## src/rtl/riscv_pkg.sv

```systemverilog
// Shared RV32I definitions used by the fetch stage and the execute core.
package riscv_pkg;

  localparam int unsigned XLEN = 32;
  localparam logic [XLEN-1:0] INST_NOP = 32'h0000_0013;
  localparam logic [XLEN-1:0] DEFAULT_RESET_PC = 32'h0000_0000;

  typedef struct packed {
    logic [XLEN-1:0] pc;
    logic [XLEN-1:0] inst;
  } fetch_entry_t;

endpackage

```

## src/rtl/fetch_fifo.sv

```systemverilog
// Synchronous prefetch queue of {pc, inst} entries; flush outranks push/pop.
module fetch_fifo
  import riscv_pkg::*;
#(
  parameter int unsigned DEPTH = 4
) (
  input  logic                     clk,
  input  logic                     rst,
  input  logic                     flush,
  input  logic                     push,
  input  fetch_entry_t             push_data,
  input  logic                     pop,
  output fetch_entry_t             head,
  output logic [$clog2(DEPTH):0]   count
);

  localparam int unsigned AW = $clog2(DEPTH);
  localparam logic [AW-1:0] PTR_ONE = AW'(1);
  localparam logic [AW:0]   CNT_ONE = (AW + 1)'(1);
  localparam logic [AW:0]   FULL    = (AW + 1)'(DEPTH);

  fetch_entry_t    mem [DEPTH];
  logic [AW-1:0]   wr_ptr;
  logic [AW-1:0]   rd_ptr;
  logic            do_push;
  logic            do_pop;

  assign do_pop  = pop && (count != '0);
  // A push into a full queue is allowed only when the head leaves in the same cycle.
  assign do_push = push && ((count != FULL) || do_pop);
  assign head    = mem[rd_ptr];

  always_ff @(posedge clk) begin
    if (rst) begin
      wr_ptr <= '0;
      rd_ptr <= '0;
      count  <= '0;
      for (int unsigned i = 0; i < DEPTH; i++) begin
        mem[i] <= '0;
      end
    end else if (flush) begin
      wr_ptr <= '0;
      rd_ptr <= '0;
      count  <= '0;
    end else begin
      if (do_push) begin
        mem[wr_ptr] <= push_data;
        wr_ptr      <= wr_ptr + PTR_ONE;
      end
      if (do_pop) begin
        rd_ptr <= rd_ptr + PTR_ONE;
      end
      case ({do_push, do_pop})
        2'b10:   count <= count + CNT_ONE;
        2'b01:   count <= count - CNT_ONE;
        default: count <= count;
      endcase
    end
  end

endmodule

```

## src/rtl/inst_fetch.sv

```systemverilog
// Fetch stage: sequential word fetch into a credit-limited prefetch queue,
// with redirect flushing the queue and discarding in-flight responses.
module inst_fetch
  import riscv_pkg::*;
#(
  parameter logic [31:0] RESET_PC = DEFAULT_RESET_PC,
  parameter int unsigned DEPTH    = 4
) (
  input  logic            clk,
  input  logic            rst,
  output logic            imem_req_valid,
  output logic [XLEN-1:0] imem_req_addr,
  input  logic            imem_req_ready,
  input  logic            imem_rsp_valid,
  input  logic [XLEN-1:0] imem_rsp_data,
  input  logic            redirect_valid,
  input  logic [XLEN-1:0] redirect_pc,
  output logic            inst_valid,
  output logic [XLEN-1:0] inst,
  output logic [XLEN-1:0] inst_pc,
  input  logic            inst_ready
);

  localparam int unsigned CW = $clog2(DEPTH) + 1;
  localparam logic [CW-1:0] ONE   = CW'(1);
  localparam logic [CW:0]   LIMIT = (CW + 1)'(DEPTH);

  logic [XLEN-1:0] fetch_pc;
  logic [XLEN-1:0] rsp_pc;
  logic [CW-1:0]   outstanding;
  logic [CW-1:0]   discard;
  logic [CW-1:0]   count;
  logic [CW:0]     credit_used;
  logic            req_fire;
  logic            rsp_seen;
  logic            rsp_keep;
  logic            pop;
  logic [CW-1:0]   rsp_dec;
  logic            unused_redirect_lsbs;
  fetch_entry_t    head;
  fetch_entry_t    push_data;

  assign unused_redirect_lsbs = ^redirect_pc[1:0];

  assign credit_used    = {1'b0, count} + {1'b0, outstanding};
  assign imem_req_valid = !rst && !redirect_valid && (credit_used < LIMIT);
  assign imem_req_addr  = fetch_pc;
  assign req_fire       = imem_req_valid && imem_req_ready;

  // Responses with nothing outstanding are protocol violations and are ignored.
  assign rsp_seen  = imem_rsp_valid && (outstanding != '0);
  assign rsp_keep  = rsp_seen && !redirect_valid && (discard == '0);
  assign rsp_dec   = rsp_seen ? ONE : '0;
  assign pop       = inst_valid && inst_ready && !redirect_valid;
  assign push_data = '{pc: rsp_pc, inst: imem_rsp_data};

  always_ff @(posedge clk) begin
    if (rst) begin
      fetch_pc    <= RESET_PC;
      rsp_pc      <= RESET_PC;
      outstanding <= '0;
      discard     <= '0;
    end else if (redirect_valid) begin
      fetch_pc    <= {redirect_pc[XLEN-1:2], 2'b00};
      rsp_pc      <= {redirect_pc[XLEN-1:2], 2'b00};
      // Everything still in flight after this cycle belongs to the old stream.
      outstanding <= outstanding - rsp_dec;
      discard     <= outstanding - rsp_dec;
    end else begin
      if (req_fire) begin
        fetch_pc <= fetch_pc + 32'd4;
      end
      if (rsp_keep) begin
        rsp_pc <= rsp_pc + 32'd4;
      end
      if (rsp_seen && (discard != '0)) begin
        discard <= discard - ONE;
      end
      case ({req_fire, rsp_seen})
        2'b10:   outstanding <= outstanding + ONE;
        2'b01:   outstanding <= outstanding - ONE;
        default: outstanding <= outstanding;
      endcase
    end
  end

  fetch_fifo #(
    .DEPTH(DEPTH)
  ) u_fifo (
    .clk       (clk),
    .rst       (rst),
    .flush     (redirect_valid),
    .push      (rsp_keep),
    .push_data (push_data),
    .pop       (pop),
    .head      (head),
    .count     (count)
  );

  assign inst_valid = (count != '0);
  assign inst       = head.inst;
  assign inst_pc    = head.pc;

endmodule
```

## config.mk

```make
export PLATFORM = asap7
export DESIGN_NAME = inst_fetch
export DESIGN_NICKNAME = d
export VERILOG_FILES = /design/src/rtl/riscv_pkg.sv /design/src/rtl/fetch_fifo.sv /design/src/rtl/inst_fetch.sv
export SDC_FILE = /design/constraint.sdc
export NUM_CORES = 1
export LEC_CHECK = 0
export BUFFER_PORTS_ARGS = -buffer_cell BUFx2_ASAP7_75t_R
export CORE_UTILIZATION = 58
export CORNER = WC
export CTS_CLUSTER_SIZE = 10
export DETAILED_ROUTE_END_ITERATION = 16
export GPL_TIMING_DRIVEN = 0
export PLACE_DENSITY = 0.8
export SLEW_MARGIN = 30
export SYNTH_ARGS = -nofsm -noshare
export SYNTH_HDL_FRONTEND = slang
export SYNTH_SLANG_ARGS = --single-unit
export TNS_END_PERCENT = 1
```

## constraint.sdc

```tcl
# times in ps, capacitances in fF
create_clock -name clk -period 695 [get_ports clk]
set_input_delay 139 -clock clk [delete_from_list [all_inputs] [get_ports clk]]
set_output_delay 139 -clock clk [all_outputs]
set_load 10 [all_outputs]
```

==> results of run 1 <==
-- worst max-delay path, delay by kind of cell (launching register included) --
kind                   cells  cell delay (ps)
AOI/OAI and AO/OA          2               79
buffers and inverters      4              247
DFF                        1               74
-- what timing repair did --
item	CTS	global route
endpoints found under the setup margin	60	60
resized for setup	8	10
endpoints found under the hold margin	0	0
pin swaps	0	0
-- layout by cell type (no fill, tap or decap), types with 2 or more instances in the layout --
| cell | instances |
|---|---|
| AO211x2_ASAP7_75t_R | 2 |
| AND3x1_ASAP7_75t_R | 69 |
| AND4x1_ASAP7_75t_R | 13 |
| AO31x2_ASAP7_75t_R | 2 |
| AO21x1_ASAP7_75t_R | 191 |
| AO32x1_ASAP7_75t_R | 25 |
| BUFx4f_ASAP7_75t_R | 9 |
| BUFx2_ASAP7_75t_R | 326 |
| XNOR2x2_ASAP7_75t_R | 9 |
| XOR2x2_ASAP7_75t_R | 3 |
| NAND2x1_ASAP7_75t_R | 89 |
| NOR2x1_ASAP7_75t_R | 93 |
| INVx3_ASAP7_75t_R | 2 |
| NOR3x1_ASAP7_75t_R | 5 |
| BUFx3_ASAP7_75t_R | 33 |
| OA31x2_ASAP7_75t_R | 4 |
| AND5x1_ASAP7_75t_R | 8 |
| OAI21x1_ASAP7_75t_R | 74 |
| BUFx8_ASAP7_75t_R | 38 |
| OA211x2_ASAP7_75t_R | 74 |
| AOI21x1_ASAP7_75t_R | 45 |
| AOI211x1_ASAP7_75t_R | 5 |
| AO221x1_ASAP7_75t_R | 8 |
| OA21x2_ASAP7_75t_R | 96 |
| DFFHQNx1_ASAP7_75t_R | 323 |
| AND2x2_ASAP7_75t_R | 29 |
| OR2x2_ASAP7_75t_R | 10 |
| NAND3x1_ASAP7_75t_R | 4 |
| BUFx4_ASAP7_75t_R | 5 |
| BUFx6f_ASAP7_75t_R | 6 |
| OR5x1_ASAP7_75t_R | 11 |
| OAI22x1_ASAP7_75t_R | 52 |
| OR3x1_ASAP7_75t_R | 70 |
| OR4x1_ASAP7_75t_R | 26 |
| AO22x1_ASAP7_75t_R | 77 |
| INVx1_ASAP7_75t_R | 214 |
| TIELOx1_ASAP7_75t_R | 4 |
-- state kept, by name, summed over array words and instances (netlist names), named ones only --
name           flops
outstanding        3
rsp_pc            30
imem_req_addr     30
u_fifo.count       3
u_fifo.rd_ptr      2
discard            3
u_fifo.wr_ptr      2
u_fifo.mem       248
-- power by group --
part	total, mW	leakage (nW)	internal [mW]	switching, mW
clock	0.352	176	0.201	0.151
combinational	0.153	2510	0.0545	0.0960
sequential	0.462	827	0.453	0.00817
-- per-stage QoR --
step | setup TNS (ps) | utilization [%] | area [sq um] | std cells
final | 0 | 65.9 | 259 | 2205
after global routing | -6.93 | 65.9 | 259 | 2205
after CTS | -2.13 | 65.8 | 259 | 2205
after detailed placement | 0 | 63.3 | 249 | 2135
after global placement | 0 | 63.3 | 249 | 2135
after floorplan | 0 | - | 233 | 1830
-- metal layers --
layer / GRT usage (%) / vias to the layer above
M6: 0 / 0
M5: 2.53 / 2
M2: 30.3 / 9570
M4: 3.63 / 148
M1: - / 6731
M3: 29.4 / 1308
M7: 0 / -
-- path summary, 6_finish.rpt --
kind	endpoint	slack, ps	cells past startpoint
max	inst_pc[12]	13	6
min	rsp_pc[12]	34	3
max reg2reg	u_fifo.mem[2][24]	142	9
min reg2reg	u_fifo.mem[3][42]	77	1
-- cell type report --
type                            count  share of cell area [%]
Sequential cell                   323                    36.3
Tap cell                          146                    1.64
Multi-Input combinational cell   1096                    44.3
Timing Repair Buffer              159                    4.47
Inverter                          216                    3.66
Tie cell                            4                  0.0674
Clock inverter                      1                  0.0281
Buffer                            191                    5.79
Clock buffer                       69                    3.76
-- logic make-up after synthesis --
kind of cell / after synthesis / share of synthesized area [%]
flip-flops: 323 / 40.4
buffers and inverters: 407 / 10.4
AND/OR/NAND/NOR: 427 / 16.8
XOR/XNOR: 12 / 0.825
other: 1 / 0.0187
AO/OA/AOI/OAI: 657 / 31.7
==> metrics.json, run 1 <==
{
  "synth": {
    "yosys.area.top_type": "DFFHQNx1_ASAP7_75t_R",
    "netlist-cell-type-count": 36,
    "ys_ff_latch": 323,
    "synth_cells": 1827,
    "syn-mean-instance-area_sq_um": 0.128,
    "yosys.area.top_type_share_pct": 40.4,
    "async_flop_share_pct": 0,
    "synth.area.top_cells": "DFFHQNx1_ASAP7_75t_R, AO21x1_ASAP7_75t_R, BUFx2_ASAP7_75t_R",
    "synth.most_common_cell": "DFFHQNx1_ASAP7_75t_R",
    "seq_area_frac_synth_pct": 40.4,
    "synthesis.yosys.warnings": 1,
    "post_synth_most_frequent_cells": "DFFHQNx1_ASAP7_75t_R, INVx1_ASAP7_75t_R, AO21x1_ASAP7_75t_R",
    "synth.cell_area_sq_um": 233,
    "most_common_flop_cell_mapped_by_yosys": "DFFHQNx1_ASAP7_75t_R"
  },
  "clock_tree": {
    "post_cts.repair.setup_buffers": 0,
    "cts.sinks": 323,
    "clock_tree.buffer_depth": 3,
    "number_of_buffers_inserted_by_hold_repair_at_cts": 0,
    "cts_bufs_inserted": 41,
    "worst_setup_hold_path_clk_slew_ps": 23,
    "cts_tree": "built",
    "cts_max_level": 2,
    "cts_root_buffer": "BUFx4_ASAP7_75t_R",
    "clock_latency_ps": 142
  },
  "finish": {
    "antennaDiodeCount": 0,
    "ff_latch_area_sq_um": 94.2,
    "nets": 2102,
    "layout-drive-gt1-share_pct": 31.7,
    "area_growth_syn_to_layout_pct": 11.2,
    "multi_input_gate_area_in_the_final_layout_sq_um": 115,
    "fillers": 2034
  },
  "drt": {
    "route.vias.total": 17800,
    "drt_wl_total_um": 5650,
    "drtIter0Drc": 375,
    "wl_m3_um": 2850,
    "drcViolationCount": 0,
    "m4RoutedLength_um": 692,
    "antenna_violating_nets_post_route": 0,
    "drtPass1Iterations": 4,
    "vias_per_cell": 8.05,
    "wl_per_cell_um": 2.56,
    "routed_length_on_m2_um": 1960
  },
  "placed_design": {
    "portBuffers": 159,
    "gpl.final_weighted_congestion": 0.604,
    "dpl_worst_slack_ps": 64.5,
    "placed_wire_length_estimate_um": 4190
  },
  "floorplan": {
    "placementRows": 73,
    "core_area_sq_um": 394,
    "die_h_um": 22.1,
    "initial_core_util_pct": 59.2,
    "pin_count": 168,
    "die_width_um": 22.1,
    "dieArea_sq_um": 486
  },
  "worst_setup_path": {
    "crit_path_cell_trace": "BUFx2 -> BUFx2 -> BUFx2 -> AO21x1 -> AO21x1 -> BUFx2",
    "worst-endpoint-required_ps": 556,
    "critPathMaxStageDelay_ps": 74,
    "worstSetupPathType": "reg -> out",
    "crit-reg2reg-launch": "outstanding[2]",
    "critPathCaptureType": "primary output",
    "critPathSlowestCell": "BUFx2_ASAP7_75t_R",
    "cp_data_arrival_time_ps": 543,
    "cp-start-kind": "flop",
    "timing.critical_path.fanout_max": 10,
    "critical-path-top-cell-by-count": "BUFx2_ASAP7_75t_R"
  },
  "power_and_ir_drop": {
    "power.density_cell_area_nw_per_um2": 3730,
    "total_power_mw": 0.967,
    "cellLeakagePower_nw": 3510,
    "vdd_drop_max_v": 0.00137
  },
  "global_route": {
    "largest_net_degree_at_the_start_of_global_routing": 11,
    "global_route.overflow_total": 0,
    "via_count_of_the_first_global_routing_pass": 16100,
    "grt_usage_pct": 13.6,
    "grt_first_pass_wirelength_um": 8500
  },
  "sta": {
    "grt_setup_unrepaired": "true",
    "fmaxAchievable_ghz": 1.47,
    "finalSetupViolCount": 0,
    "timing.max_slew.rel_slack_pct": 64.0,
    "finalMaxSlewViolations": 0,
    "timing.final.ws_setup_ps": 12.7,
    "worst_hold_slack_ps": 33.5,
    "skew_ps": 11.3,
    "timing_worst_slew_pin_value_ps": 115,
    "post-route-period-util_pct": 98.2,
    "min_period_ps": 682,
    "finalHoldViolations": 0
  },
  "worst_hold_path": {
    "min_path_type": "in -> reg",
    "worstHoldStart": "redirect_pc[12]"
  },
  "outcome": {
    "run_status": "complete, no violations"
  },
  "flow_run": {
    "cap_viol_max_count": 0
  }
}
Note: power is estimated with default switching activity, not from simulation.
==> inputs of run 2 (changes only) <==
--- a/config.mk
+++ b/config.mk
@@ -5,13 +5,14 @@
 export SDC_FILE = /design/constraint.sdc
 export NUM_CORES = 1
 export LEC_CHECK = 0
+export ABC_AREA = 1
 export BUFFER_PORTS_ARGS = -buffer_cell BUFx2_ASAP7_75t_R
-export CORE_UTILIZATION = 58
+export CORE_UTILIZATION = 50
 export CORNER = WC
 export CTS_CLUSTER_SIZE = 10
 export DETAILED_ROUTE_END_ITERATION = 16
 export GPL_TIMING_DRIVEN = 0
-export PLACE_DENSITY = 0.8
+export PLACE_DENSITY = 0.71
 export SLEW_MARGIN = 30
 export SYNTH_ARGS = -nofsm -noshare
 export SYNTH_HDL_FRONTEND = slang
==> run 2 against run 1 <==
Combinational power rose by 7%. Critical path type unchanged. Routed wire length fell by 3.8%. Synthesized cell count fell by 6.0%. Register-to-register slack got worse by 24 ps. Non-clock buffer count fell by 27. Synthesized area rose by 1.4%. Via count fell by 7.0%. Worst setup slack improved by 20 ps.
==> metrics.json, run 2 <==
{
  "synth": {
    "post_synth_most_frequent_cells": "DFFHQNx1_ASAP7_75t_R, AO21x1_ASAP7_75t_R, OAI22x1_ASAP7_75t_R",
    "synth.cell_area_sq_um": 237,
    "most_common_flop_cell_mapped_by_yosys": "DFFHQNx1_ASAP7_75t_R",
    "synthesis.yosys.warnings": 1,
    "seq_area_frac_synth_pct": 39.8,
    "syn-mean-instance-area_sq_um": 0.138,
    "synth_compound_gate_area_share_pct": 34.9,
    "async_flop_share_pct": 0,
    "synth.most_common_cell": "DFFHQNx1_ASAP7_75t_R",
    "yosys.area_share.xor_xnor_pct": 0.610,
    "yosys.area_share.adder_pct": 0,
    "yosys.area.top_type_share_pct": 39.8,
    "netlist-cell-type-count": 34,
    "yosys.area.top_type": "DFFHQNx1_ASAP7_75t_R",
    "synth.area.top_cells": "DFFHQNx1_ASAP7_75t_R, OAI22x1_ASAP7_75t_R, AO21x1_ASAP7_75t_R",
    "synth_simple_gate_area_share_pct": 15.3,
    "ys_ff_latch": 323,
    "dominant_combinational_cell_family_by_area_after_synthesis": "compound AO/OA/AOI/OAI gates",
    "synth_cells": 1718
  },
  "worst_setup_path": {
    "path_delay_family": "buffers and inverters",
    "crit_path_cell_trace": "BUFx3 -> INVx3 -> BUFx3 -> BUFx2 -> AO21x1 -> NAND2x1 -> BUFx2",
    "worst-endpoint-required_ps": 556,
    "ff2ff_setup_slack_ps": 118,
    "wp_buf_inv": 5,
    "cp-start-kind": "flop",
    "setup.worst_path.end": "inst[28]",
    "worst-r2r-cell-count": 9,
    "crit-reg2reg-launch": "outstanding[0]",
    "critPathMaxStageDelay_ps": 74,
    "path_depth": 7,
    "critPathCaptureType": "primary output",
    "worst_r2r_endpoint": "u_fifo.mem[3][48]",
    "cp_data_arrival_time_ps": 523,
    "timing.critical_path.fanout_max": 10,
    "worstSetupPathType": "reg -> out",
    "critPathSlowestCell": "DFFHQNx1_ASAP7_75t_R"
  },
  "flow_run": {
    "cap_viol_max_count": 0
  },
  "drt": {
    "route.vias.total": 16500,
    "drtIter0Drc": 351,
    "drt_wl_total_um": 5430,
    "drcViolationCount": 0,
    "drtPass1Iterations": 4,
    "antenna_violating_nets_post_route": 0,
    "wl_per_cell_um": 2.61,
    "vias_per_cell": 7.94
  },
  "global_route": {
    "grt_usage_pct": 11.5,
    "grt_first_pass_wirelength_um": 8340,
    "via_count_of_the_first_global_routing_pass": 15400,
    "global_route.overflow_total": 0,
    "largest_net_degree_at_the_start_of_global_routing": 11
  },
  "clock_tree": {
    "clock_latency_ps": 133,
    "cts_max_level": 2,
    "cts_root_buffer": "BUFx8_ASAP7_75t_R",
    "cts_bufs_inserted": 38,
    "cts_tree": "built",
    "worst_setup_hold_path_clk_slew_ps": 16,
    "clock_tree.buffer_depth": 3,
    "post_cts.repair.setup_buffers": 0,
    "cts.sinks": 323
  },
  "floorplan": {
    "core_area_sq_um": 469,
    "placementRows": 80,
    "die_width_um": 23.8,
    "dieArea_sq_um": 564,
    "die_h_um": 23.8,
    "pin_count": 168,
    "initial_core_util_pct": 50.4
  },
  "finish": {
    "max_flop_register": "u_fifo.mem",
    "multi_input_gate_area_in_the_final_layout_sq_um": 120,
    "area_growth_syn_to_layout_pct": 12.4,
    "antennaDiodeCount": 0,
    "mostFrequentLayoutCells": "DFFHQNx1_ASAP7_75t_R, AO21x1_ASAP7_75t_R, BUFx2_ASAP7_75t_R, OAI22x1_ASAP7_75t_R, NAND2x1_ASAP7_75t_R",
    "fillers": 2436,
    "largest_register_ffs": 248,
    "layout_commonest_cell": "DFFHQNx1_ASAP7_75t_R",
    "layout-drive-gt1-share_pct": 24.5,
    "ff_latch_area_sq_um": 94.2,
    "post-route-util_pct": 56.7,
    "nets": 1990,
    "stdcell_area_sq_um": 266
  },
  "sta": {
    "post-route-period-util_pct": 95.3,
    "finalMaxSlewViolations": 0,
    "grt_setup_unrepaired": "false",
    "fin_tns_setup_ps": 0,
    "min_period_ps": 662,
    "finalHoldViolations": 0,
    "skew_ps": 13.3,
    "timing.max_slew.rel_slack_pct": 52.0,
    "timing_worst_slew_pin_value_ps": 154,
    "finalSetupViolCount": 0,
    "fmaxAchievable_ghz": 1.51
  },
  "placed_design": {
    "gpl.final_weighted_congestion": 0.566,
    "portBuffers": 159,
    "placed_wire_length_estimate_um": 3980,
    "placed_area_sq_um": 253
  },
  "power_and_ir_drop": {
    "power.density_cell_area_nw_per_um2": 4090,
    "cellLeakagePower_nw": 3540,
    "vdd_drop_max_v": 0.00340
  },
  "worst_hold_path": {
    "timing.hold.worst_path_depth": 3,
    "min_path_type": "in -> reg"
  },
  "outcome": {
    "run_status": "complete, no violations"
  }
}
## run 2: changes by cell type in the layout (fill, tap and decap cells not counted), sizes merged, moves of 57 or more
cell,previous run,this run
AO21,191,287
AO22,77,0
BUF,419,362
INV,217,122
NAND2,89,173
OA211,74,1
OAI22,52,250
## run 2: routing by layer
layer | global-route usage (%) | wire length [um]
M2 | 26.9 | 2100
M5 | 1.94 | 115
M4 | 3.11 | 548
M7 | 0 | 0
M3 | 23.8 | 2670
M6 | 0 | 0
## run 2: worst min path at each step
stage                            startpoint           endpoint  slack, ps
after floorplan           u_fifo.mem[3][36]  u_fifo.mem[3][36]         72
after global placement    u_fifo.mem[3][18]  u_fifo.mem[3][18]         74
after detailed placement  u_fifo.mem[3][30]  u_fifo.mem[3][30]         74
after CTS                   redirect_pc[30]  imem_req_addr[30]         43
after global routing        redirect_pc[30]  imem_req_addr[30]         43
final                       redirect_pc[30]  imem_req_addr[30]         48
## run 2: where the power goes
group	switching [mW]	internal (mW)	leakage (nW)
combinational	0.107	0.0545	2450
clock	0.175	0.284	267
sequential	0.00869	0.455	826
total	0.291	0.793	3540
## run 2: area by class of cell
type	count	area share [%]
plain buffers	164	6.28
clock buffers	39	4.43
clock inverters	3	0.329
inverters	121	2.03
multi-input cells	1109	45.2
flip-flops and latches	323	35.4
well taps	160	1.75
tie cells	4	0.0658
repair buffers	159	4.45
## run 2: worst register-to-register path: stages (launching register included)
cell and delay (ps):
DFFHQNx1_ASAP7_75t_R 114, NAND2x2_ASAP7_75t_R 45, OAI21x1_ASAP7_75t_R 45, NOR2x2_ASAP7_75t_R 34, AND2x4_ASAP7_75t_R 53, NAND2x2_ASAP7_75t_R 38
OR3x1_ASAP7_75t_R 49, BUFx2_ASAP7_75t_R 53, BUFx2_ASAP7_75t_R 76, OAI22x1_ASAP7_75t_R 34
## run 2: logic make-up after synthesis
| group | count (synthesis) |
|---|---|
| compound gates | 718 |
| xor+xnor | 9 |
| simple gates | 382 |
| buf+inv | 285 |
| other cells | 1 |
| flops | 323 |
## run 2: timing repair
item | CTS | global route
setup endpoints to repair | 62 | 60
gates resized for setup | 20 | 4
hold endpoints to repair | 0 | 0
hold buffers | 0 | 0
pin swaps | 0 | 0
## run 2: through the flow
| step | hold WS, ps | total power [mW] | setup WS, ps | instances |
|---|---|---|---|---|
| 6_report | 47.8 | 1.09 | 32.6 | 2082 |
| 5_1_grt | 42.7 | 1.11 | 12.3 | 2082 |
| 4_1_cts | 42.6 | 1.09 | 0.0605 | 2082 |
| 3_5_place_dp | 74.5 | 0.638 | 82.6 | 2040 |
| 3_3_place_gp | 73.7 | 0.637 | 86.0 | 2040 |
| 2_1_floorplan | 71.9 | 0.608 | 164 | 1721 |
==> inputs of run 3 (changes only) <==
--- a/config.mk
+++ b/config.mk
@@ -12,7 +12,7 @@
 export CTS_CLUSTER_SIZE = 10
 export DETAILED_ROUTE_END_ITERATION = 16
 export GPL_TIMING_DRIVEN = 0
-export PLACE_DENSITY = 0.71
+export PLACE_DENSITY = 0.77
 export SLEW_MARGIN = 30
 export SYNTH_ARGS = -nofsm -noshare
 export SYNTH_HDL_FRONTEND = slang
==> run 3 against run 2 <==
Die area stayed put. Register-to-register slack got worse by 4 ps. Design area about the same. Via count rose by 0.78%. Clock skew about the same. Fmax shrank 1.2%. Sequential share of layout area is essentially flat. Worst setup slack lost 7.7 ps. Routed wire length fell by 0.53%. First-iteration DRC count fell by 15%. Core utilization barely moved. Critical path depth did not move. Largest power group unchanged.
==> metrics.json, run 3 (synthesis results as in run 2) <==
{
  "worst_setup_path": {
    "cp_data_arrival_time_ps": 531,
    "worst_r2r_endpoint": "u_fifo.mem[2][47]",
    "ff2ff_setup_slack_ps": 115,
    "timing.critical_path.fanout_max": 10,
    "crit-reg2reg-launch": "outstanding[2]",
    "worstSetupPathType": "reg -> out",
    "cp-start-kind": "flop",
    "worst-endpoint-required_ps": 556,
    "worst-r2r-cell-count": 10,
    "critPathCaptureType": "primary output"
  },
  "sta": {
    "timing_worst_slew_pin_value_ps": 156,
    "min_period_ps": 670,
    "worst_hold_slack_ps": 47.4,
    "fmaxAchievable_ghz": 1.49,
    "finalHoldViolations": 0,
    "finalMaxSlewViolations": 0,
    "timing.final.ws_setup_ps": 24.9,
    "post-route-period-util_pct": 96.4,
    "fin_tns_setup_ps": 0,
    "skew_ps": 13.3,
    "timing.max_slew.rel_slack_pct": 51.2,
    "finalSetupViolCount": 0,
    "grt_setup_unrepaired": "false"
  },
  "drt": {
    "m4RoutedLength_um": 590,
    "route.vias.total": 16700,
    "routed_length_on_m2_um": 2010,
    "wl_m3_um": 2690,
    "drtPass1Iterations": 6,
    "drtIter0Drc": 298,
    "drt_wl_total_um": 5400,
    "antenna_violating_nets_post_route": 0,
    "drcViolationCount": 0,
    "vias_per_cell": 8.00,
    "wl_per_cell_um": 2.60
  },
  "finish": {
    "mostFrequentLayoutCells": "DFFHQNx1_ASAP7_75t_R, AO21x1_ASAP7_75t_R, OAI22x1_ASAP7_75t_R, BUFx2_ASAP7_75t_R, NAND2x1_ASAP7_75t_R",
    "layout_commonest_cell": "DFFHQNx1_ASAP7_75t_R",
    "layout-drive-gt1-share_pct": 24.5,
    "area_growth_syn_to_layout_pct": 12.5,
    "largest_register_ffs": 248,
    "post-route-util_pct": 56.8,
    "stdcell_count": 2082,
    "nets": 1990,
    "fillers": 2338,
    "max_flop_register": "u_fifo.mem",
    "antennaDiodeCount": 0
  },
  "floorplan": {
    "core_area_sq_um": 469,
    "dieArea_sq_um": 564,
    "die_width_um": 23.8,
    "initial_core_util_pct": 50.4,
    "pin_count": 168,
    "die_h_um": 23.8,
    "placementRows": 80
  },
  "global_route": {
    "global_route.overflow_total": 0,
    "grt_first_pass_wirelength_um": 8380,
    "via_count_of_the_first_global_routing_pass": 15600,
    "largest_net_degree_at_the_start_of_global_routing": 11,
    "grt_usage_pct": 11.5
  },
  "power_and_ir_drop": {
    "vdd_drop_max_v": 0.00310,
    "power.density_cell_area_nw_per_um2": 4100,
    "cellLeakagePower_nw": 3550
  },
  "placed_design": {
    "dpl_worst_slack_ps": 85.6,
    "placed_cells": 2040,
    "gpl.final_weighted_congestion": 0.574,
    "placed_wire_length_estimate_um": 3990,
    "portBuffers": 159
  },
  "clock_tree": {
    "cts_bufs_inserted": 38,
    "worst_setup_hold_path_clk_slew_ps": 17,
    "cts.sinks": 323,
    "cts_root_buffer": "BUFx8_ASAP7_75t_R",
    "clock_tree.buffer_depth": 3,
    "number_of_buffers_inserted_by_hold_repair_at_cts": 0,
    "clock_latency_ps": 133,
    "cts_max_level": 2,
    "cts_tree": "built"
  },
  "worst_hold_path": {
    "min_path_type": "in -> reg",
    "hold_end": "imem_req_addr[21]",
    "timing.hold.worst_path_depth": 3,
    "worstHoldStart": "redirect_pc[21]"
  },
  "outcome": {
    "run_status": "complete, no violations"
  },
  "flow_run": {
    "cap_viol_max_count": 0
  }
}
-- run 3: cell types whose count changed in the layout (fill, tap and decap cells not counted) --
cell               delta
BUFx2_ASAP7_75t_R    -14
BUFx3_ASAP7_75t_R    +14
-- run 3: power by group --
| group | switching [mW] | total (mW) | internal (mW) |
|---|---|---|---|
| logic | 0.107 | 0.165 | 0.0549 |
| clock network | 0.177 | 0.461 | 0.284 |
| registers | 0.00872 | 0.464 | 0.454 |
-- run 3: metal layers --
layer | GRT usage, % | share of wire, % | vias to the layer above
M1 | - | - | 6377
M2 | 26.9 | 37 | 9097
M3 | 24.0 | 50 | 1063
M4 | 2.84 | 11 | 114
M5 | 1.99 | 2.1 | 0
M6 | 0 | 0 | 0
M7 | 0 | 0 | -
-- run 3: layout make-up --
type	instances	area (sq um)	share of cell area [%]
Timing Repair Buffer	159	12.1	4.54
Clock inverter	3	0.875	0.329
Buffer	164	16.7	6.27
Tap cell	160	4.67	1.75
Tie cell	4	0.175	0.0657
Clock buffer	39	11.8	4.43
Sequential cell	323	94.2	35.4
Multi-Input combinational cell	1109	120	45.2
Inverter	121	5.41	2.03
-- run 3: how the worst max path moves through the flow --
stage                       end  start  cells after the start
3_5_place_dp   imem_req_addr[5]    rst                      9
2_1_floorplan  imem_req_addr[5]    rst                      9
4_1_cts                inst[28]   flop                      7
6_report               inst[15]   flop                      7
3_3_place_gp   imem_req_addr[6]    rst                      9
5_1_grt                inst[15]   flop                      7
-- run 3: repair_timing --
| action | in CTS | in global routing |
|---|---|---|
| setup buffers | 0 | 0 |
| resized for setup | 16 | 22 |
| endpoints found under the hold margin | 0 | 0 |
| endpoints found under the setup margin | 62 | 60 |
-- run 3: per-stage QoR --
step | total power [mW] | cell area (sq um)
2_1_floorplan | 0.608 | 237
3_3_place_gp | 0.637 | 253
3_5_place_dp | 0.638 | 253
4_1_cts | 1.09 | 266
5_1_grt | 1.11 | 266
6_report | 1.09 | 266
-- run 3: worst max-delay path, cell delays in order, from the launching register on --
cell	delay, ps
DFFHQNx1_ASAP7_75t_R	71
BUFx2_ASAP7_75t_R	64
INVx3_ASAP7_75t_R	43
BUFx2_ASAP7_75t_R	59
AO21x1_ASAP7_75t_R	40
AO21x1_ASAP7_75t_R	38
NAND2x1_ASAP7_75t_R	21
BUFx2_ASAP7_75t_R	59
